This run uses the ASAP7 PDK with modified .lib files. The gates' delay, capacitance and power values were changed, so the results differ from those of the original ASAP7. The other PDK files (.lef, .gds, wire RC) are unchanged.

`src/rtl/beehive_vr_pkg.sv`:
```
`default_nettype none
// ----------------------------------------------------------------------------
// beehive_vr_pkg: ring-pointer types, helpers and log-controller FSM states.
// Revision 1.0
// ----------------------------------------------------------------------------
package beehive_vr_pkg;

  localparam int unsigned VR_HDR_DEPTH  = 4096;
  localparam int unsigned VR_DATA_DEPTH = 2048;

  // Pointers carry one extra MSB so full and empty are distinguishable.
  typedef logic [$clog2(VR_HDR_DEPTH):0]  hdr_ptr_t;
  typedef logic [$clog2(VR_DATA_DEPTH):0] data_ptr_t;

  typedef enum logic [3:0] {
    ST_IDLE     = 4'd0,
    ST_APP_RESP = 4'd1,
    ST_CLN_CHK  = 4'd2,
    ST_CLN_WAIT = 4'd3,
    ST_CLN_UPD  = 4'd4,
    ST_TRN_RD   = 4'd5,
    ST_TRN_WAIT = 4'd6,
    ST_TRN_UPD  = 4'd7,
    ST_DONE     = 4'd8
  } vr_log_ctrl_state;

  function automatic logic [31:0] ring_used(input logic [31:0] tail,
                                            input logic [31:0] head,
                                            input int unsigned ptr_w);
    return (tail - head) & ((32'd1 << ptr_w) - 32'd1);
  endfunction

  function automatic logic ring_full(input logic [31:0] tail,
                                     input logic [31:0] head,
                                     input int unsigned ptr_w);
    return ((tail ^ head) & ((32'd1 << ptr_w) - 32'd1)) == (32'd1 << (ptr_w - 1));
  endfunction

  // Widened sum keeps huge lengths from wrapping to a small line count.
  function automatic logic [63:0] lines_for_len(input logic [63:0] len,
                                                input int unsigned lg_line);
    logic [64:0] sum;
    sum = {1'b0, len} + ((65'd1 << lg_line) - 65'd1);
    return 64'(sum >> lg_line);
  endfunction

endpackage
`default_nettype wire

```
`src/rtl/vr_log_ring_ctrl.sv`:
```
`default_nettype none
// ----------------------------------------------------------------------------
// vr_log_ring_ctrl: owns VR header/data log pointers; serializes append/clean/truncate.
// Revision 1.0
// ----------------------------------------------------------------------------
module vr_log_ring_ctrl
  import beehive_vr_pkg::*;
#(
  parameter int unsigned HDR_DEPTH  = 4096,
  parameter int unsigned DATA_DEPTH = 2048,
  parameter int unsigned LINE_BYTES = 64,
  parameter int unsigned INT_W      = 64,
  localparam int unsigned HA_W      = $clog2(HDR_DEPTH),
  localparam int unsigned DA_W      = $clog2(DATA_DEPTH)
) (
  input  logic              clk,
  input  logic              rst_n,
  input  logic              app_req_val,
  input  logic [INT_W-1:0]  app_req_op_num,
  input  logic [INT_W-1:0]  app_req_payload_len,
  output logic              app_req_rdy,
  output logic              app_resp_val,
  output logic              app_resp_ok,
  output logic [HA_W-1:0]   app_resp_hdr_addr,
  output logic [DA_W-1:0]   app_resp_data_addr,
  input  logic              app_resp_rdy,
  input  logic              clean_req_val,
  input  logic [INT_W-1:0]  clean_up_to,
  output logic              clean_req_rdy,
  input  logic              trunc_req_val,
  input  logic [INT_W-1:0]  trunc_op,
  output logic              trunc_req_rdy,
  output logic              op_done,
  output logic              hdr_rd_req_val,
  output logic [HA_W-1:0]   hdr_rd_req_addr,
  input  logic [DA_W-1:0]   hdr_rd_resp_payload_addr,
  input  logic [INT_W-1:0]  hdr_rd_resp_payload_len,
  output logic [HA_W:0]     hdr_log_head,
  output logic [HA_W:0]     hdr_log_tail,
  output logic [DA_W:0]     data_log_head,
  output logic [DA_W:0]     data_log_tail,
  output logic [INT_W-1:0]  first_log_op,
  output logic [INT_W-1:0]  last_op
);

  localparam int unsigned LG_LINE = $clog2(LINE_BYTES);
  localparam int unsigned HP_W    = HA_W + 1;
  localparam int unsigned DP_W    = DA_W + 1;

  vr_log_ctrl_state state_q, state_d;

  logic [HA_W:0]      hdr_head_q, hdr_head_d, hdr_tail_q, hdr_tail_d;
  logic [DA_W:0]      data_head_q, data_head_d, data_tail_q, data_tail_d;
  logic [INT_W-1:0]   first_op_q, first_op_d, last_op_q, last_op_d;
  logic [INT_W-1:0]   bound_q, bound_d;
  logic               resp_ok_q, resp_ok_d;
  logic [HA_W-1:0]    resp_hdr_q, resp_hdr_d;
  logic [DA_W-1:0]    resp_data_q, resp_data_d;
  logic [DA_W-1:0]    rd_addr_q, rd_addr_d;
  logic [DA_W:0]      rd_lines_q, rd_lines_d;

  logic [INT_W-1:0]   one_op;
  logic [63:0]        app_lines;
  logic [31:0]        data_used;
  logic [63:0]        data_free;
  logic               hdr_full;
  logic               hdr_empty;
  logic               app_ok;
  logic [HA_W:0]      trn_k;
  logic [DA_W:0]      rd_off;

  assign one_op    = INT_W'(1);
  assign app_lines = lines_for_len(64'(app_req_payload_len), LG_LINE);
  assign data_used = ring_used(32'(data_tail_q), 32'(data_head_q), DP_W);
  assign data_free = 64'(DATA_DEPTH) - 64'(data_used);
  assign hdr_full  = ring_full(32'(hdr_tail_q), 32'(hdr_head_q), HP_W);
  assign hdr_empty = (hdr_tail_q == hdr_head_q);
  assign app_ok    = (app_req_op_num == last_op_q + one_op) && !hdr_full &&
                     (app_lines <= data_free);
  assign trn_k     = HP_W'(bound_q + one_op - first_op_q);
  // Forward distance from the data head to the entry's payload start.
  assign rd_off    = {1'b0, rd_addr_q - data_head_q[DA_W-1:0]};

  always_comb begin
    state_d        = state_q;
    hdr_head_d     = hdr_head_q;
    hdr_tail_d     = hdr_tail_q;
    data_head_d    = data_head_q;
    data_tail_d    = data_tail_q;
    first_op_d     = first_op_q;
    last_op_d      = last_op_q;
    bound_d        = bound_q;
    resp_ok_d      = resp_ok_q;
    resp_hdr_d     = resp_hdr_q;
    resp_data_d    = resp_data_q;
    rd_addr_d      = rd_addr_q;
    rd_lines_d     = rd_lines_q;
    app_req_rdy    = 1'b0;
    clean_req_rdy  = 1'b0;
    trunc_req_rdy  = 1'b0;
    op_done        = 1'b0;
    hdr_rd_req_val = 1'b0;
    hdr_rd_req_addr = hdr_head_q[HA_W-1:0];

    case (state_q)
      ST_IDLE: begin
        if (trunc_req_val) begin
          trunc_req_rdy = 1'b1;
          bound_d       = trunc_op;
          state_d       = ST_DONE;
          if (trunc_op >= last_op_q) begin
            state_d = ST_DONE;
          end else if (trunc_op < first_op_q) begin
            hdr_tail_d  = hdr_head_q;
            data_tail_d = data_head_q;
            last_op_d   = first_op_q - one_op;
          end else begin
            state_d = ST_TRN_RD;
          end
        end else if (clean_req_val) begin
          clean_req_rdy = 1'b1;
          bound_d       = clean_up_to;
          state_d       = ST_CLN_CHK;
        end else if (app_req_val) begin
          app_req_rdy = 1'b1;
          resp_ok_d   = app_ok;
          resp_hdr_d  = hdr_tail_q[HA_W-1:0];
          resp_data_d = data_tail_q[DA_W-1:0];
          if (app_ok) begin
            hdr_tail_d  = hdr_tail_q + HP_W'(1);
            data_tail_d = data_tail_q + DP_W'(app_lines);
            last_op_d   = app_req_op_num;
          end
          state_d = ST_APP_RESP;
        end
      end
      ST_APP_RESP: begin
        if (app_resp_rdy) state_d = ST_IDLE;
      end
      ST_CLN_CHK: begin
        if (hdr_empty || (first_op_q > bound_q)) begin
          op_done = 1'b1;
          state_d = ST_IDLE;
        end else begin
          hdr_rd_req_val = 1'b1;
          state_d        = ST_CLN_WAIT;
        end
      end
      ST_CLN_WAIT: begin
        rd_addr_d  = hdr_rd_resp_payload_addr;
        rd_lines_d = DP_W'(lines_for_len(64'(hdr_rd_resp_payload_len), LG_LINE));
        state_d    = ST_CLN_UPD;
      end
      ST_CLN_UPD: begin
        data_head_d = data_head_q + rd_off + rd_lines_q;
        hdr_head_d  = hdr_head_q + HP_W'(1);
        first_op_d  = first_op_q + one_op;
        state_d     = ST_CLN_CHK;
      end
      ST_TRN_RD: begin
        hdr_rd_req_val  = 1'b1;
        hdr_rd_req_addr = hdr_head_q[HA_W-1:0] + trn_k[HA_W-1:0];
        state_d         = ST_TRN_WAIT;
      end
      ST_TRN_WAIT: begin
        rd_addr_d = hdr_rd_resp_payload_addr;
        state_d   = ST_TRN_UPD;
      end
      ST_TRN_UPD: begin
        // First dropped entry's payload start becomes the new data tail.
        hdr_tail_d  = hdr_head_q + trn_k;
        data_tail_d = data_head_q + rd_off;
        last_op_d   = bound_q;
        state_d     = ST_DONE;
      end
      ST_DONE: begin
        op_done = 1'b1;
        state_d = ST_IDLE;
      end
      default: state_d = ST_IDLE;
    endcase
  end

  always_ff @(posedge clk or negedge rst_n) begin
    if (!rst_n) begin
      state_q     <= ST_IDLE;
      hdr_head_q  <= '0;
      hdr_tail_q  <= '0;
      data_head_q <= '0;
      data_tail_q <= '0;
      first_op_q  <= INT_W'(1);
      last_op_q   <= '0;
      bound_q     <= '0;
      resp_ok_q   <= 1'b0;
      resp_hdr_q  <= '0;
      resp_data_q <= '0;
      rd_addr_q   <= '0;
      rd_lines_q  <= '0;
    end else begin
      state_q     <= state_d;
      hdr_head_q  <= hdr_head_d;
      hdr_tail_q  <= hdr_tail_d;
      data_head_q <= data_head_d;
      data_tail_q <= data_tail_d;
      first_op_q  <= first_op_d;
      last_op_q   <= last_op_d;
      bound_q     <= bound_d;
      resp_ok_q   <= resp_ok_d;
      resp_hdr_q  <= resp_hdr_d;
      resp_data_q <= resp_data_d;
      rd_addr_q   <= rd_addr_d;
      rd_lines_q  <= rd_lines_d;
    end
  end

  assign app_resp_val       = (state_q == ST_APP_RESP);
  assign app_resp_ok        = resp_ok_q;
  assign app_resp_hdr_addr  = resp_hdr_q;
  assign app_resp_data_addr = resp_data_q;
  assign hdr_log_head       = hdr_head_q;
  assign hdr_log_tail       = hdr_tail_q;
  assign data_log_head      = data_head_q;
  assign data_log_tail      = data_tail_q;
  assign first_log_op       = first_op_q;
  assign last_op            = last_op_q;

endmodule
`default_nettype wire

```
`config.mk`:
```
export PLATFORM = asap7
export DESIGN_NAME = vr_log_ring_ctrl
export DESIGN_NICKNAME = d
export VERILOG_FILES = /design/src/rtl/beehive_vr_pkg.sv /design/src/rtl/vr_log_ring_ctrl.sv
export SDC_FILE = /design/constraint.sdc
export NUM_CORES = 1
export LEC_CHECK = 0
export ABC_AREA = 1
export BC_NLDM_LIB_FILES = /design/modified/asap7sc7p5t_AO_RVT_FF_nldm_211120.lib /design/modified/asap7sc7p5t_INVBUF_RVT_FF_nldm_220122.lib /design/modified/asap7sc7p5t_OA_RVT_FF_nldm_211120.lib /design/modified/asap7sc7p5t_SIMPLE_RVT_FF_nldm_211120.lib /design/modified/asap7sc7p5t_SEQ_RVT_FF_nldm_220123.lib
export BUFFER_PORTS_ARGS = -buffer_cell BUFx4_ASAP7_75t_R
export CAP_MARGIN = 20
export CORE_UTILIZATION = 30
export CORNER = BC
export CTS_BUF_LIST = BUFx2_ASAP7_75t_R
export DETAILED_ROUTE_END_ITERATION = 8
export GPL_TIMING_DRIVEN = 0
export PLACE_DENSITY_LB_ADDON = 0.1
export SETUP_SLACK_MARGIN = 40.0
export SLEW_MARGIN = 15
export SYNTH_ARGS = -nofsm -noshare
export SYNTH_HDL_FRONTEND = slang
export SYNTH_SLANG_ARGS = --single-unit
```
`constraint.sdc`:
```
# times in ps, capacitances in fF
create_clock -name clk -period 1280 [get_ports clk]
set_input_delay 256 -clock clk [delete_from_list [all_inputs] [get_ports clk]]
set_output_delay 256 -clock clk [all_outputs]
set_load 1 [all_outputs]
```
`asap7_excerpts/config.mk`:
```
# Excerpt of asap7/config.mk
# A value set with ?= is a default, which the design's own settings replace.
export DONT_USE_CELLS          = *x1p*_ASAP7* *xp*_ASAP7*
export DONT_USE_CELLS          += SDF* ICG*
export MIN_ROUTING_LAYER       ?= M2
export MIN_CLK_ROUTING_LAYER   ?= M4
export MAX_ROUTING_LAYER       ?= M7
```
`asap7_excerpts/tech.lef`:
```
# Excerpt of asap7/lef/asap7_tech_1x_201209.lef
LAYER M2
  TYPE ROUTING ;
  DIRECTION HORIZONTAL ;
  WIDTH 0.018 ;
  PITCH 0.045 0.036 ;
END M2
LAYER M3
  TYPE ROUTING ;
  DIRECTION VERTICAL ;
  PITCH 0.036 ;
  WIDTH 0.018 ;
END M3
LAYER M4
  TYPE ROUTING ;
  DIRECTION HORIZONTAL ;
  PITCH 0.048 ;
  WIDTH 0.024 ;
END M4
LAYER M5
  TYPE ROUTING ;
  DIRECTION VERTICAL ;
  PITCH 0.048 ;
  WIDTH 0.024 ;
END M5
LAYER M6
  TYPE ROUTING ;
  DIRECTION HORIZONTAL ;
  PITCH 0.064 ;
  WIDTH 0.032 ;
END M6
LAYER M7
  TYPE ROUTING ;
  DIRECTION VERTICAL ;
  PITCH 0.064 ;
  WIDTH 0.032 ;
  TYPE ROUTING ;
  DIRECTION VERTICAL ;
END M7
# Excerpt of asap7/lef/asap7sc7p5t_28_R_1x_220121a.lef
SITE asap7sc7p5t
  CLASS CORE ;
  SIZE 0.054 BY 0.270 ;
END asap7sc7p5t
```
`asap7_excerpts/setRC.tcl`:
```
# Excerpt of asap7/setRC.tcl
# kohm/um and fF/um, for estimates until the routed wires are extracted.
set_layer_rc -layer M2 -resistance 4.62311E-02 -capacitance 1.84542E-01
set_layer_rc -layer M3 -resistance 3.63251E-02 -capacitance 1.53955E-01
set_layer_rc -layer M4 -resistance 2.03083E-02 -capacitance 1.89434E-01
set_layer_rc -layer M5 -resistance 1.93005E-02 -capacitance 1.71593E-01
set_layer_rc -layer M6 -resistance 1.18619E-02 -capacitance 1.76146E-01
set_layer_rc -layer M7 -resistance 1.25311E-02 -capacitance 1.47030E-01
set_wire_rc -signal -resistance 3.23151E-02 -capacitance 1.73323E-01
set_wire_rc -clock -resistance 5.13971E-02 -capacitance 1.44549E-01
```
`asap7_excerpts/modified/cells.lib`:
```
/* Modified .lib (not the original ASAP7 values) */
/* An excerpt, not the whole library; the values are the modified ones that the flow read. It holds,
   for a selection of cell families, the type with the most instances after synthesis (run 1). Some
   cells of the worst setup path after layout (run 1) are included. Delay tables are given for some
   arcs of that path, cut to the rows and columns near its slews and loads. Where several tables fit
   an arc's edges, the slowest sets its delay; tables that set no delay on this path are left out.
   Further tables are examples, with their first few index points only. Units and nominal
   conditions, the same in each file, are given once. Everything else is left out. */
/* /design/modified/asap7sc7p5t_AO_RVT_FF_nldm_211120.lib (modified) */
library (asap7sc7p5t_AO_RVT_FF_nldm_211120) {
  delay_model : table_lookup;
  capacitive_load_unit (1,ff);
  leakage_power_unit : "1pW";
  time_unit : "1ps";
  voltage_unit : "1V";
  nom_voltage : 0.77;
  lu_table_template (delay_template_7x7_x1) {
    variable_1 : input_net_transition;
    variable_2 : total_output_net_capacitance;
  }
  power_lut_template (power_template_7x7_x1) {
    variable_1 : input_transition_time;
    variable_2 : total_output_net_capacitance;
  }
  cell (AO21x1_ASAP7_75t_R) {
    area : 0.08748;
    leakage_power () {
      value : 69.7128;
    }
    pin (Y) {
      direction : output;
      function : "(A1 * A2) + (B)";
      timing () {
        related_pin : "B";
        timing_sense : positive_unate;
        timing_type : combinational;
        when : "(!A1 * A2)";
        cell_fall (delay_template_7x7_x1) {
          index_1 ("10, 20, 40");
          index_2 ("0.72, 1.44, 2.88");
          values ( \
            "11.5925, 13.1655, 15.888", \
            "13.0963, 14.6849, 17.4238", \
            "15.4184, 17.0677, 19.8629" \
          );
        }
      }
      internal_power () {
        related_pin : "B";
        when : "(!A1 * !A2)";
        rise_power (power_template_7x7_x1) {
          index_1 ("5, 10");
          index_2 ("0.72, 1.44, 2.88");
          values ( \
            "0.103387, 0.108251, 0.112469", \
            "0.0984231, 0.102425, 0.106791" \
          );
        }
      }
    }
    pin (A1) {
      direction : input;
      capacitance : 0.651008;
    }
    pin (A2) {
      direction : input;
      capacitance : 0.665882;
    }
    pin (B) {
      direction : input;
      capacitance : 0.666186;
    }
  }
}
/* /design/modified/asap7sc7p5t_INVBUF_RVT_FF_nldm_220122.lib (modified) */
library (asap7sc7p5t_INVBUF_RVT_FF_nldm_211120) {
  lu_table_template (delay_template_7x7_x1) {
    variable_1 : input_net_transition;
    variable_2 : total_output_net_capacitance;
  }
  cell (BUFx2_ASAP7_75t_R) {
    area : 0.0729;
    leakage_power () {
      value : 96.5462;
    }
    pin (Y) {
      direction : output;
      function : "A";
    }
    pin (A) {
      direction : input;
      capacitance : 0.807859;
    }
  }
  cell (BUFx4_ASAP7_75t_R) {
    area : 0.10206;
    pin (Y) {
      direction : output;
      function : "A";
      timing () {
        related_pin : "A";
        timing_sense : positive_unate;
        timing_type : combinational;
        cell_fall (delay_template_7x7_x1) {
          index_1 ("5, 10");
          index_2 ("2.88, 5.76, 11.52");
          values ( \
            "17.8105, 20.2217, 24.2248", \
            "19.2257, 21.6811, 25.6988" \
          );
        }
      }
    }
    pin (A) {
      direction : input;
      capacitance : 0.814752;
    }
  }
  cell (INVx1_ASAP7_75t_R) {
    area : 0.04374;
    leakage_power () {
      value : 30.3331;
    }
    pin (Y) {
      direction : output;
      function : "!A";
      timing () {
        related_pin : "A";
        timing_sense : negative_unate;
        timing_type : combinational;
        cell_fall (delay_template_7x7_x1) {
          index_1 ("10, 20, 40, 80, 160");
          index_2 ("1.44, 2.88, 5.76, 11.52");
          values ( \
            "11.032, 15.8039, 24.9847, 43.4454", \
            "14.1227, 19.9589, 29.5364, 47.8652", \
            "18.0932, 25.9851, 37.8774, 56.8606", \
            "22.9697, 33.3892, 49.5214, 73.7186", \
            "28.6408, 42.6214, 63.7227, 96.5194" \
          );
        }
      }
    }
    pin (A) {
      direction : input;
      capacitance : 0.929854;
    }
  }
}
/* /design/modified/asap7sc7p5t_OA_RVT_FF_nldm_211120.lib (modified) */
library (asap7sc7p5t_OA_RVT_FF_nldm_211120) {
  lu_table_template (delay_template_7x7_x1) {
    variable_1 : input_net_transition;
    variable_2 : total_output_net_capacitance;
  }
  cell (OA21x2_ASAP7_75t_R) {
    area : 0.10206;
    leakage_power () {
      value : 124.313;
    }
    pin (Y) {
      direction : output;
      function : "(A1 * B) + (A2 * B)";
      timing () {
        related_pin : "A1";
        timing_sense : positive_unate;
        timing_type : combinational;
        cell_rise (delay_template_7x7_x1) {
          index_1 ("5, 10");
          index_2 ("1.44, 2.88");
          values ( \
            "11.8351, 13.75", \
            "12.941, 14.8563" \
          );
        }
      }
    }
    pin (A1) {
      direction : input;
      capacitance : 0.871883;
    }
    pin (A2) {
      direction : input;
      capacitance : 0.914371;
    }
    pin (B) {
      direction : input;
      capacitance : 0.897213;
    }
  }
}
/* /design/modified/asap7sc7p5t_SIMPLE_RVT_FF_nldm_211120.lib (modified) */
library (asap7sc7p5t_SIMPLE_RVT_FF_nldm_250407) {
  lu_table_template (delay_template_7x7) {
    variable_1 : input_net_transition;
    variable_2 : total_output_net_capacitance;
  }
  power_lut_template (power_template_7x7) {
    variable_1 : input_transition_time;
    variable_2 : total_output_net_capacitance;
  }
  cell (AND3x1_ASAP7_75t_R) {
    area : 0.08748;
    cell_leakage_power : 84.4718;
    leakage_power () {
      value : 84.4718;
    }
    pin (Y) {
      direction : output;
      function : "(A * B * C)";
      timing () {
        related_pin : "A";
        timing_sense : positive_unate;
        timing_type : combinational;
        cell_rise (delay_template_7x7) {
          index_1 ("5, 10");
          index_2 ("0.72, 1.44");
          values ( \
            "12.8275, 14.9123", \
            "13.8502, 15.9234" \
          );
        }
      }
    }
    pin (A) {
      direction : input;
      capacitance : 0.692521;
    }
    pin (B) {
      direction : input;
      capacitance : 0.649194;
    }
    pin (C) {
      direction : input;
      capacitance : 0.684142;
    }
  }
  cell (FAx1_ASAP7_75t_R) {
    area : 0.20412;
    pin (CON) {
      direction : output;
      function : "(!A * !B) + (!A * !CI) + (!B * !CI)";
    }
    pin (SN) {
      direction : output;
      function : "(A * B * !CI) + (A * !B * CI) + (!A * B * CI) + (!A * !B * !CI)";
      timing () {
        related_pin : "CON";
        timing_sense : negative_unate;
        timing_type : combinational_fall;
        when : "(A * B * !CI)";
        cell_fall (delay_template_7x7) {
          index_1 ("20, 40, 80");
          index_2 ("0.72, 1.44, 2.88");
          values ( \
            "10.1152, 12.8601, 17.3275", \
            "12.7222, 16.4076, 22.3009", \
            "15.8407, 20.7308, 28.6333" \
          );
        }
      }
    }
    pin (A) {
      direction : input;
      capacitance : 2.84016;
    }
    pin (B) {
      direction : input;
      capacitance : 3.11635;
    }
    pin (CI) {
      direction : input;
      capacitance : 2.29529;
    }
  }
  cell (MAJx2_ASAP7_75t_R) {
    area : 0.13122;
    cell_leakage_power : 153.564;
    leakage_power () {
      value : 153.564;
    }
    pin (Y) {
      direction : output;
      function : "(A * B) + (A * C) + (B * C)";
    }
    pin (A) {
      direction : input;
      capacitance : 0.917524;
    }
    pin (B) {
      direction : input;
      capacitance : 1.73847;
    }
    pin (C) {
      direction : input;
      capacitance : 1.49711;
    }
  }
  cell (NAND2x1_ASAP7_75t_R) {
    area : 0.08748;
    cell_leakage_power : 56.2276;
    leakage_power () {
      value : 56.2276;
    }
    pin (Y) {
      direction : output;
      function : "(!A) + (!B)";
      timing () {
        related_pin : "A";
        timing_sense : negative_unate;
        timing_type : combinational;
        cell_fall (delay_template_7x7) {
          index_1 ("20, 40");
          index_2 ("1.44, 2.88, 5.76");
          values ( \
            "6.97314, 9.45116, 13.8798", \
            "8.31565, 11.3021, 16.3575" \
          );
        }
      }
      internal_power () {
        related_pin : "B";
        rise_power (power_template_7x7) {
          index_1 ("5, 10, 20");
          index_2 ("0.72, 1.44");
          values ( \
            "0.220143, 0.240688", \
            "0.200784, 0.218608", \
            "0.193939, 0.204603" \
          );
        }
      }
    }
    pin (A) {
      direction : input;
      capacitance : 1.08977;
    }
    pin (B) {
      direction : input;
      capacitance : 1.09136;
    }
  }
  cell (NOR2x1_ASAP7_75t_R) {
    area : 0.08748;
    cell_leakage_power : 61.4697;
    leakage_power () {
      value : 61.4697;
    }
    pin (Y) {
      direction : output;
      function : "(!A * !B)";
      timing () {
        related_pin : "B";
        timing_sense : negative_unate;
        timing_type : combinational;
        cell_fall (delay_template_7x7) {
          index_1 ("10, 20");
          index_2 ("0.72, 1.44");
          values ( \
            "8.86717, 11.3404", \
            "11.0129, 14.2831" \
          );
        }
      }
    }
    pin (A) {
      direction : input;
      capacitance : 1.18749;
    }
    pin (B) {
      direction : input;
      capacitance : 1.20357;
    }
  }
  cell (OR2x2_ASAP7_75t_R) {
    area : 0.08748;
    cell_leakage_power : 143.111;
    leakage_power () {
      value : 143.111;
    }
    pin (Y) {
      direction : output;
      function : "(A) + (B)";
      timing () {
        related_pin : "A";
        timing_sense : positive_unate;
        timing_type : combinational;
        cell_rise (delay_template_7x7) {
          index_1 ("5, 10");
          index_2 ("1.44, 2.88, 5.76");
          values ( \
            "16.4263, 19.1348, 23.9098", \
            "18.2211, 20.9226, 25.7064" \
          );
        }
      }
    }
    pin (A) {
      direction : input;
      capacitance : 0.637272;
    }
    pin (B) {
      direction : input;
      capacitance : 0.634967;
    }
  }
  cell (TIEHIx1_ASAP7_75t_R) {
    area : 0.04374;
    cell_leakage_power : 0.639986;
    leakage_power () {
      value : 0.639986;
    }
    pin (H) {
      direction : output;
      function : "1";
    }
  }
  cell (XOR2x2_ASAP7_75t_R) {
    area : 0.16038;
    cell_leakage_power : 208.19;
    leakage_power () {
      value : 208.19;
    }
    pin (Y) {
      direction : output;
      function : "(A * !B) + (!A * B)";
      timing () {
        related_pin : "B";
        timing_sense : non_unate;
        timing_type : combinational;
        cell_rise (delay_template_7x7) {
          index_1 ("20, 40");
          index_2 ("2.88, 5.76");
          values ( \
            "25.0903, 28.7122", \
            "28.6682, 32.2853" \
          );
        }
      }
    }
    pin (A) {
      direction : input;
      capacitance : 1.25474;
    }
    pin (B) {
      direction : input;
      capacitance : 1.36299;
    }
  }
}
/* /design/modified/asap7sc7p5t_SEQ_RVT_FF_nldm_220123.lib (modified) */
library (asap7sc7p5t_SEQ_RVT_FF_nldm_220123) {
  lu_table_template (delay_template_7x7) {
    variable_1 : input_net_transition;
    variable_2 : total_output_net_capacitance;
  }
  power_lut_template (passive_power_template_7x1) {
    variable_1 : input_transition_time;
  }
  cell (DFFASRHQNx1_ASAP7_75t_R) {
    area : 0.37908;
    leakage_power () {
      value : 165.884;
    }
    pin (QN) {
      direction : output;
      function : "IQN";
      timing () {
        related_pin : "CLK";
        timing_sense : non_unate;
        timing_type : rising_edge;
        cell_rise (delay_template_7x7) {
          index_1 ("20, 40, 80");
          index_2 ("2.88, 5.76");
          values ( \
            "69.2413, 82.5015", \
            "74.6231, 87.8823", \
            "81.6738, 94.925" \
          );
        }
      }
    }
    pin (CLK) {
      direction : input;
      capacitance : 0.704413;
      internal_power () {
        when : "(!D * !RESETN * !SETN * !QN)";
        rise_power (passive_power_template_7x1) {
          index_1 ("5, 10, 20");
          values ( \
            "0.464955, 0.458227, 0.451711" \
          );
        }
      }
    }
    pin (D) {
      direction : input;
      capacitance : 0.872801;
    }
    pin (RESETN) {
      direction : input;
      capacitance : 1.12407;
    }
    pin (SETN) {
      direction : input;
      capacitance : 1.63024;
    }
    ff (IQN,IQNN) {
      clear : "!SETN";
      clocked_on : "CLK";
      next_state : "!D";
      preset : "!RESETN";
    }
  }
}
```
The following results are with the modified .lib, not the original.
* Yosys cells after proc, flatten, opt, wreduce, memory -nomap -nowiden
Cells that the tools add are included.
** Cells by class
- $add $sub $neg :: 17
- Magnitude comparators :: 4
- Eq/ne operators :: 18
- Multiplexer cells :: 45
- Bitwise operators :: 3
- Reductions and logical operators :: 12
** Operators with widths (count)
- $mux W64 :: 8
- $add A64 B1 Y64 const B :: 2
- $pmux W64 S2 :: 1
- $mux W12 :: 7
- $mux W13 :: 6
- $add A64 B6 Y65 const B :: 1
- $eq A64 B64 Y1 :: 1
- $ge A64 B64 Y1 :: 1
- $gt A64 B64 Y1 :: 1
- $le A59 B64 Y1 :: 1
- $lt A64 B64 Y1 :: 1
- $sub A64 B1 Y64 const B :: 1
- $add A13 B1 Y13 const B :: 3
- $add A12 B12 Y12 :: 3
- $pmux W4 S8 :: 1
- $pmux W13 S2 :: 1
- $mux W4 :: 6
- $pmux W12 S2 :: 1
- $add A18 B6 Y18 const B :: 1
- $eq A4 B3 Y1 const B :: 4
- $ne A3 B3 Y1 const B :: 5
- $add A13 B13 Y13 :: 1
- $eq A13 B13 Y1 :: 1
- $eq A13 B13 Y1 const B :: 1
- other kinds (24) :: 40
** Storage, ports and cells
- Flip-flop bits (word level) :: 293
- Input bits :: 337
- Output and inout bits :: 220
- Word-level logic and storage cells :: 112

* Depth between registers and ports, before layout
Gate-level depths: netlist (run 1).
- Depth in word-level cells :: 10
- Depth in mapped cells :: 28
- Depth with buffers taken out :: 25

* Worst setup path after synthesis (run 1)
Ideal clock, no wire load.
- Path kind :: reg-to-output
- Start :: reg first_op_q[2] (netlist: first_log_op[2])
- End :: out hdr_rd_req_addr[11]
- Data arrival time :: 555.4 ps
- Required time :: 1024.0 ps
- Slack :: 468.6 ps
- Cell stages (with the launch flop) :: 22
- Buffers on the path :: 0
- Path through :: DFFASRHQNx1 -> INVx1 -> NAND2x1 -> NAND2x1 -> FAx1 -> INVx1 -> FAx1 -> INVx1 -> FAx1 -> MAJx2 -> MAJx2 -> FAx1 -> INVx1 -> FAx1 -> INVx1 -> FAx1 -> FAx1 -> INVx1 -> FAx1 -> XOR2x2 -> NOR2x1 -> AO21x1
** On the way
- Cells in the longest elaborated chain, start to end :: 3
** RTL lines
- start: declaration :: line vr_log_ring_ctrl.sv:54 : logic [INT_W-1:0] first_op_q, first_op_d, last_op_q, last_op_d;
- start signal: assignment :: line vr_log_ring_ctrl.sv:205 : first_op_q <= first_op_d;
- $sub A13 B13 Y13 :: line vr_log_ring_ctrl.sv:80 : assign trn_k = HP_W'(bound_q + one_op - first_op_q);
- $add A12 B12 Y12 :: line vr_log_ring_ctrl.sv:162 : hdr_rd_req_addr = hdr_head_q[HA_W-1:0] + trn_k[HA_W-1:0];
- $mux W12 :: line vr_log_ring_ctrl.sv:105 : case (state_q)
- end: declaration :: line vr_log_ring_ctrl.sv:35 : output logic [HA_W-1:0] hdr_rd_req_addr,
No other way between the ends.

* Worst setup path in the final report (run 1)
Ends and elaborated chain as after synthesis.

* Use of the excerpt's cells after synthesis (run 1)
** Cells by type
- NAND2x1 :: count 564, area 49.339 um^2
- AO21x1 :: count 510, area 44.615 um^2
- INVx1 :: count 477, area 20.864 um^2
- AND3x1 :: count 306, area 26.769 um^2
- DFFASRHQNx1 :: count 293, area 111.070 um^2
- NOR2x1 :: count 245, area 21.433 um^2
- XOR2x2 :: count 210, area 33.680 um^2
- BUFx2 :: count 153, area 11.154 um^2
- OA21x2 :: count 127, area 12.962 um^2
- MAJx2 :: count 30, area 3.937 um^2
- OR2x2 :: count 27, area 2.362 um^2
- FAx1 :: count 26, area 5.307 um^2
- TIEHIx1 :: count 1, area 0.044 um^2
- types not in the excerpt (35) :: count 1045, area 126.073 um^2
- all cells :: count 4014, area 469.607 um^2

* Slew, load and delay along the final worst setup path (run 1)
Extracted parasitics: loads include the wires, and delays are computed at the effective capacitance, not at the whole load.
** Launch
- Path kind :: reg-to-output
- Launch clock arrival :: 89.3 ps
** Arc by arc
- DFFASRHQNx1 :: arc CLK -> QN, edges rise -> rise, wire delay to the input 0.0 ps, input transition 21.9 ps, fanout 6, load capacitance 5.32 fF, arc delay 80.7 ps
- INVx1 :: arc A -> Y, edges rise -> fall, wire delay to the input 0.3 ps, input transition 58.3 ps, fanout 7, load capacitance 8.60 fF, arc delay 53.0 ps
- NAND2x1 :: arc B -> Y, edges fall -> rise, wire delay to the input 1.4 ps, input transition 77.5 ps, fanout 3, load capacitance 3.14 fF, arc delay 22.7 ps
- NAND2x1 :: arc A -> Y, edges rise -> fall, wire delay to the input 0.2 ps, input transition 27.3 ps, fanout 2, load capacitance 3.82 fF, arc delay 11.5 ps
- FAx1 :: arc B -> CON, edges fall -> rise, wire delay to the input 0.2 ps, input transition 20.9 ps, fanout 2, load capacitance 2.78 fF, arc delay 28.0 ps
- INVx1 :: arc A -> Y, edges rise -> fall, wire delay to the input 0.2 ps, input transition 42.9 ps, fanout 1, load capacitance 2.32 fF, arc delay 23.3 ps
- FAx1 :: arc CI -> CON, edges fall -> rise, wire delay to the input 0.1 ps, input transition 29.9 ps, fanout 2, load capacitance 2.29 fF, arc delay 27.0 ps
- FAx1 :: arc CON -> SN, edges rise -> fall, wire delay to the input 0.0 ps, input transition 40.5 ps, fanout 1, load capacitance 1.36 fF, arc delay 16.0 ps
- INVx1 :: arc A -> Y, edges fall -> rise, wire delay to the input 0.2 ps, input transition 29.7 ps, fanout 1, load capacitance 3.41 fF, arc delay 27.9 ps
- FAx1 :: arc B -> CON, edges rise -> fall, wire delay to the input 0.4 ps, input transition 37.7 ps, fanout 2, load capacitance 3.96 fF, arc delay 32.3 ps
- MAJx2 :: arc C -> Y, edges fall -> fall, wire delay to the input 0.3 ps, input transition 48.0 ps, fanout 1, load capacitance 1.71 fF, arc delay 26.5 ps
- MAJx2 :: arc C -> Y, edges fall -> fall, wire delay to the input 0.2 ps, input transition 9.9 ps, fanout 1, load capacitance 2.39 fF, arc delay 20.6 ps
- FAx1 :: arc CI -> CON, edges fall -> rise, wire delay to the input 0.2 ps, input transition 11.6 ps, fanout 1, load capacitance 0.97 fF, arc delay 15.4 ps
- INVx1 :: arc A -> Y, edges rise -> fall, wire delay to the input 0.1 ps, input transition 31.7 ps, fanout 1, load capacitance 2.38 fF, arc delay 20.9 ps
- FAx1 :: arc CI -> CON, edges fall -> rise, wire delay to the input 0.1 ps, input transition 26.8 ps, fanout 1, load capacitance 1.01 fF, arc delay 19.7 ps
- INVx1 :: arc A -> Y, edges rise -> fall, wire delay to the input 0.1 ps, input transition 33.9 ps, fanout 1, load capacitance 2.34 fF, arc delay 21.4 ps
- FAx1 :: arc CI -> CON, edges fall -> rise, wire delay to the input 0.1 ps, input transition 27.3 ps, fanout 1, load capacitance 2.38 fF, arc delay 26.8 ps
- FAx1 :: arc CI -> CON, edges rise -> fall, wire delay to the input 0.1 ps, input transition 44.3 ps, fanout 2, load capacitance 2.61 fF, arc delay 27.6 ps
- INVx1 :: arc A -> Y, edges fall -> rise, wire delay to the input 0.1 ps, input transition 36.7 ps, fanout 1, load capacitance 3.27 fF, arc delay 30.1 ps
- FAx1 :: arc B -> CON, edges rise -> fall, wire delay to the input 0.2 ps, input transition 39.0 ps, fanout 1, load capacitance 1.47 fF, arc delay 22.5 ps
- XOR2x2 :: arc B -> Y, edges fall -> rise, wire delay to the input 0.1 ps, input transition 30.5 ps, fanout 2, load capacitance 3.24 fF, arc delay 27.3 ps
- NOR2x1 :: arc B -> Y, edges rise -> fall, wire delay to the input 0.2 ps, input transition 12.0 ps, fanout 1, load capacitance 0.82 fF, arc delay 9.6 ps
- AO21x1 :: arc B -> Y, edges fall -> fall, wire delay to the input 0.1 ps, input transition 19.1 ps, fanout 1, load capacitance 1.11 fF, arc delay 13.8 ps
- BUFx4 :: arc A -> Y, edges fall -> fall, wire delay to the input 0.1 ps, input transition 7.4 ps, fanout 1, load capacitance 1.17 fF, arc delay 17.0 ps
** End of the path
- Data arrival time :: 715.9 ps
- Required time :: 1024.0 ps
- Slack :: 308.1 ps

The following results are with the modified .lib, not the original.
==> results of run 1 <==
-- stage by stage --
stage          hold WS (ps)  area [sq um]  setup WS, ps  total power, mW
3_3_place_gp           52.8           545           404             3.55
6_report               53.0           554           308             3.81
4_1_cts                52.8           553           291             3.82
3_5_place_dp           52.7           547           404             3.55
5_1_grt                55.2           554           261             3.95
2_1_floorplan          51.5           482           469             2.98
-- cell usage after synthesis (all sizes together) (8+ instances only) --
cell type and count:
XOR2 211, MAJ 30, AO221 26, OAI22 29, AO21 510, AND4 68
AOI211 35, AND5 36, NOR2 246, BUF 165, XNOR2 87, OA21 127
AOI22 28, FA 26, DFFASRHQN 293, AND3 308, AND2 273, AOI21 93
NAND3 86, OA211 45, AO32 43, AO22 36, OAI21 69, OR2 27
OA22 12, OR4 8, NAND2 573, INV 500
-- registers in the layout, summed over array words and instances (netlist names) --
| signal | count |
|---|---|
| bound_q | 64 |
| app_resp_data_addr | 11 |
| rd_lines_q | 12 |
| hdr_log_head | 13 |
| last_op | 64 |
| app_resp_hdr_addr | 12 |
| data_log_tail | 12 |
| data_log_head | 12 |
| hdr_log_tail | 13 |
| state_q | 4 |
| rd_addr_q | 11 |
| app_resp_ok | 1 |
| first_log_op | 64 |
-- metal layers --
layer  GRT usage [%]  wire length (um)  vias up
M4              3.24              1530      422
M7                 0                 0        -
M1                 -                 -    14900
M5              2.40               607        0
M3              25.5              8900     2329
M2              28.9              7380    23900
M6                 0                 0        0
-- area by class of cell --
class,count,area share (%)
Buffer,165,2.28
Clock buffer,74,0.975
Clock inverter,14,0.153
Inverter,500,4.04
Multi-Input combinational cell,3055,58.4
Sequential cell,293,20.1
Tap cell,366,1.93
Tie cell,293,2.32
Timing Repair Buffer,514,9.80
-- where the power goes --
part / total (mW) / leakage, nW / switching, mW / internal (mW)
Clock: 0.267 / 4.03 / 0.185 / 0.0825
Sequential: 0.907 / 28.0 / 0.231 / 0.675
Combinational: 2.63 / 320 / 1.52 / 1.12
Total: 3.81 / 352 / 1.94 / 1.87
-- how the worst max path moves through the flow --
stage / startpoint / endpoint / slack, ps / cells after the start
after detailed placement: first_log_op[2] / hdr_rd_req_addr[10] / 404 / 21
after global placement: first_log_op[2] / hdr_rd_req_addr[10] / 404 / 21
after CTS: first_log_op[2] / hdr_rd_req_addr[10] / 291 / 21
final: first_log_op[2] / hdr_rd_req_addr[11] / 308 / 22
after floorplan: first_log_op[2] / hdr_rd_req_addr[11] / 469 / 21
after global routing: first_log_op[2] / hdr_rd_req_addr[10] / 261 / 21
-- logic make-up (layout without fill, tap and decap cells) --
group | count (synthesis) | after routing | share of synthesized area, %
compound gates | 1059 | 1059 | 24.0
xor+xnor | 298 | 298 | 10.2
fa+ha+maj | 56 | 56 | 1.97
buf+inv | 665 | 1267 | 7.45
flops | 293 | 293 | 23.7
other cells | 1 | 293 | 0.00931
simple gates | 1642 | 1642 | 32.7
==> flow_summary.ini, run 1 <==
[cts]
clockRootBuffer = BUFx2
hold_buffers = 0
htree_levels = 2
clk_latency_ps = 96
cts_buffers = 53
cts_resized = 0
clock-sinks = 293
cts_setup_buffers = 0
cts.clk_slew.worst_paths_ps = 22
cts_tree = done
cts_max_path_buffers = 3

[logic_synthesis]
ys_types = 48
ys_ff_latch = 293
synth_top_area_share_pct = 23.7
yosys.area.top_type = DFFASRHQNx1
synth.area.top_cells = DFFASRHQNx1 (24%), NAND2x1 (11%), AO21x1 (9.5%)
synth_cells = 4014
synth_ff_type = DFFASRHQNx1
yosys_warnings = 1
synth_seq_area_share_pct = 23.7
synthArstFlopShare_pct = 100
avgSynthCellArea_sq_um = 0.117
syn_area_sq_um = 470

[power_and_ir_drop]
powerDensity_nw_per_um2 = 6880
p_leak_nw = 352
peakVddDrop_v = 0.00163

[setup_path]
cp.buffers_inverters = 7
cp_max_fo = 7
cp_data_required_time_ps = 1024
end_kind = output pin
r2r_end = hdr_log_tail[10]
cp_slowest_cell = DFFASRHQNx1
r2r-start = first_log_op[2]
max_stage_delay_ps = 81
start_kind = flop
reg2reg_slack_ps = 656
crit_type = flop to output pin
cp_common_cell = FAx1
critical_path.cell_chain = INVx1 -> NAND2x1 -> NAND2x1 -> FAx1 -> INVx1 -> FAx1 -> INVx1 -> FAx1 -> MAJx2 -> MAJx2 -> FAx1 -> INVx1 -> FAx1 -> INVx1 -> FAx1 -> FAx1 -> INVx1 -> FAx1 -> XOR2x2 -> NOR2x1 -> AO21x1 -> BUFx4
path_delay_family = adder cells
reg2reg_depth = 21
worstPathArrival_ps = 716

[route]
avgViaCountPerCell = 7.87
antenna_left = 0
first_pass_iters = 5
drc_errors = 0
routedWlPerCell_um = 3.49
drt_iter0_drc = 741
dr_total_vias = 41500
routed_wl_mm = 18.4

[run_status]
status = completed

[placement]
dp_cells = 5185
routabilityCongestion = 0.606
dp_hpwl_mm = 14.8
port_buffers = 509

[job]
max-cap-violations = 0

[sta]
post-route-period-util_pct = 75.9
clock.fmax_mhz = 1030
timing.slew.headroom_pct = 11.5
tns_ps = 0
min_period_ps = 972
skew_ps = 15.7
slew_viol_final = 0
tightestPinTransition_ps = 283
rsz0062_at_grt = false
setup_viol = 0
hold_viol_final = 0

[grt]
grt_max_degree = 82
overflow = 0
grt_pass1_wl_mm = 24.9
grt_pass1_vias = 35800
grtUsageTotal_pct = 12.4

[layout]
final_common_cell = NAND2x1
final_core_util_pct = 35.5
drive_gt1_share_pct = 33.0
finalNetCount = 5238
layout_common_cells = NAND2x1 (564), AO21x1 (510), BUFx4 (508), INVx1 (477), AND3x1 (306)
fin_cells = 5274
multi_input_area_sq_um = 324
syn_to_final_growth_pct = 17.9
seqCellArea_sq_um = 111
diodes = 0
nFillCells = 8425

[die]
coreArea_sq_um = 1560
io_pins = 557
die_h_um = 41.6
rows = 146
initial_core_util_pct = 30.1
dieArea_sq_um = 1730
die_w_um = 41.6

[hold_path]
min_from = rd_lines_q[2]
hold_end = rd_lines_q[2]
hold_depth = 1
min_path_type = flop to flop
Note: power is estimated with default switching activity, not from simulation.
==> run 2, diff against run 1 <==
==> constraint.sdc (replaced) <==
# times in ps, capacitances in fF
create_clock -name clk -period 910 [get_ports clk]
set_input_delay 182 -clock clk [delete_from_list [all_inputs] [get_ports clk]]
set_output_delay 182 -clock clk [all_outputs]
set_load 1 [all_outputs]
The following results are with the modified .lib, not the original.
==> flow_summary.ini, run 2 (synthesis results as in run 1) <==
[setup_path]
cp_common_cell = FAx1
cp_data_required_time_ps = 728
crit_type = flop to output pin
worstPathArrival_ps = 669
start_kind = flop
cp_slowest_cell = DFFASRHQNx1
max_stage_delay_ps = 74
cp_max_fo = 3
critical_path.cell_chain = INVx1 -> AND2x2 -> INVx3 -> FAx1 -> INVx1 -> FAx1 -> INVx1 -> FAx1 -> FAx1 -> MAJx2 -> MAJx2 -> FAx1 -> INVx1 -> FAx1 -> INVx1 -> FAx1 -> FAx1 -> INVx1 -> FAx1 -> AND2x2 -> AO21x1 -> BUFx4
path_delay_family = adder cells
cp.buffers_inverters = 8
r2r_end = hdr_log_tail[11]
reg2reg_slack_ps = 328
r2r-start = bound_q[0]
end_kind = output pin
reg2reg_depth = 24

[route]
dr_total_vias = 41600
routedWlPerCell_um = 3.49
drc_errors = 0
antenna_left = 0
avgViaCountPerCell = 7.86
routed_wl_mm = 18.4
drt_iter0_drc = 722
first_pass_iters = 4

[placement]
port_buffers = 509
dp_hpwl_mm = 14.8
routabilityCongestion = 0.606

[job]
max-cap-violations = 0

[die]
rows = 146
io_pins = 557
die_w_um = 41.6
die_h_um = 41.6
dieArea_sq_um = 1730
initial_core_util_pct = 30.1
coreArea_sq_um = 1560

[cts]
cts.clk_slew.worst_paths_ps = 23
clk_latency_ps = 96
hold_buffers = 0
clockRootBuffer = BUFx2
cts_buffers = 53
htree_levels = 2
cts_max_path_buffers = 3
cts_tree = done
clock-sinks = 293

[run_status]
status = completed

[layout]
final_common_cell = NAND2x1
layout_common_cells = NAND2x1 (564), AO21x1 (510), BUFx4 (507), INVx1 (472), AND3x1 (306)
finalNetCount = 5249
drive_gt1_share_pct = 33.2
diodes = 0
nFillCells = 8433
syn_to_final_growth_pct = 18.1

[sta]
tns_ps = 0
min_period_ps = 851
tightestPinTransition_ps = 252
setup_viol = 0
timing.slew.headroom_pct = 21.2
slew_viol_final = 0
rsz0062_at_grt = true
skew_ps = 16.1
hold_viol_final = 0
post-route-period-util_pct = 93.6
clock.fmax_mhz = 1170

[hold_path]
hold_end = rd_lines_q[2]
hold_depth = 1
min_path_type = flop to flop
min_from = rd_lines_q[2]

[power_and_ir_drop]
powerDensity_nw_per_um2 = 9700
p_total_mw = 5.38
p_leak_nw = 353
peakVddDrop_v = 0.00229

[grt]
grt_pass1_vias = 35900
grtUsageTotal_pct = 12.4
overflow = 0
grt_pass1_wl_mm = 24.9
grt_max_degree = 82
run 2: area by class of cell:
| type | instances | area [sq um] | area share (%) |
|---|---|---|---|
| multi-input cells | 3055 | 324 | 58.3 |
| flip-flops and latches | 293 | 111 | 20.0 |
| repair buffers | 525 | 55.2 | 9.96 |
| inverters | 500 | 22.4 | 4.05 |
| tie cells | 293 | 12.8 | 2.31 |
| plain buffers | 165 | 12.6 | 2.28 |
| well taps | 366 | 10.7 | 1.92 |
| clock buffers | 74 | 5.39 | 0.973 |
| clock inverters | 14 | 0.846 | 0.152 |
run 2: metal layers:
layer	vias up	track usage, %	wire (um)
M1	14900	-	-
M7	-	0	0
M6	0	0	0
M3	2340	25.5	8920
M4	409	3.24	1560
M5	0	2.41	589
M2	23900	28.9	7350
run 2: repair_timing:
item | in CTS | in global routing
resized for setup | 6 | 1
pin swaps | 7 | 5
cloned | 0 | 0
setup endpoints to repair | 2 | 2
setup buffers | 8 | 3
run 2: how the worst max path moves through the flow:
| stage | from | end | slack, ps | cells past startpoint |
|---|---|---|---|---|
| after floorplan | first_log_op[2] | hdr_rd_req_addr[11] | 173 | 21 |
| after global placement | first_log_op[2] | hdr_rd_req_addr[10] | 108 | 21 |
| after detailed placement | first_log_op[2] | hdr_rd_req_addr[10] | 108 | 21 |
| after CTS | bound_q[0] | hdr_rd_req_addr[10] | 33 | 22 |
| after global routing | bound_q[0] | hdr_rd_req_addr[10] | 15 | 22 |
| final | bound_q[0] | hdr_rd_req_addr[10] | 59 | 22 |
run 2: where the power goes:
part	leakage [nW]	total (mW)	internal (mW)	switching, mW
clock network	4.03	0.377	0.116	0.261
registers	28.0	1.27	0.950	0.321
logic	321	3.73	1.58	2.15
total	353	5.38	2.65	2.73
run 2: through the flow:
| stage | hold WS (ps) | cells | area (sq um) | worst slack, ps | utilization (%) |
|---|---|---|---|---|---|
| 3_5_place_dp | 52.7 | 5185 | 547 | 108 | 35.1 |
| 3_3_place_gp | 52.8 | 5181 | 545 | 108 | 35.0 |
| 2_1_floorplan | 51.5 | 4306 | 482 | 173 | - |
| 5_1_grt | 53.3 | 5285 | 555 | 15.4 | 35.6 |
| 6_report | 53.0 | 5285 | 555 | 58.6 | 35.6 |
| 4_1_cts | 52.8 | 5281 | 554 | 33.3 | 35.5 |
run 2: worst register-to-register path, stage by stage (launching register included):
cell and delay (ps):
DFFASRHQNx1 74, INVx1 23, AND2x2 18, INVx3 11, FAx1 32, INVx1 24, FAx1 22, INVx1 25
FAx1 30, FAx1 26, MAJx2 26, MAJx2 21, FAx1 16, INVx1 21, FAx1 20, INVx1 21
FAx1 27, FAx1 25, INVx1 28, FAx1 22, XOR2x2 23, BUFx3 14, OAI21x1 7, NAND2x1 6
NAND2x1 7
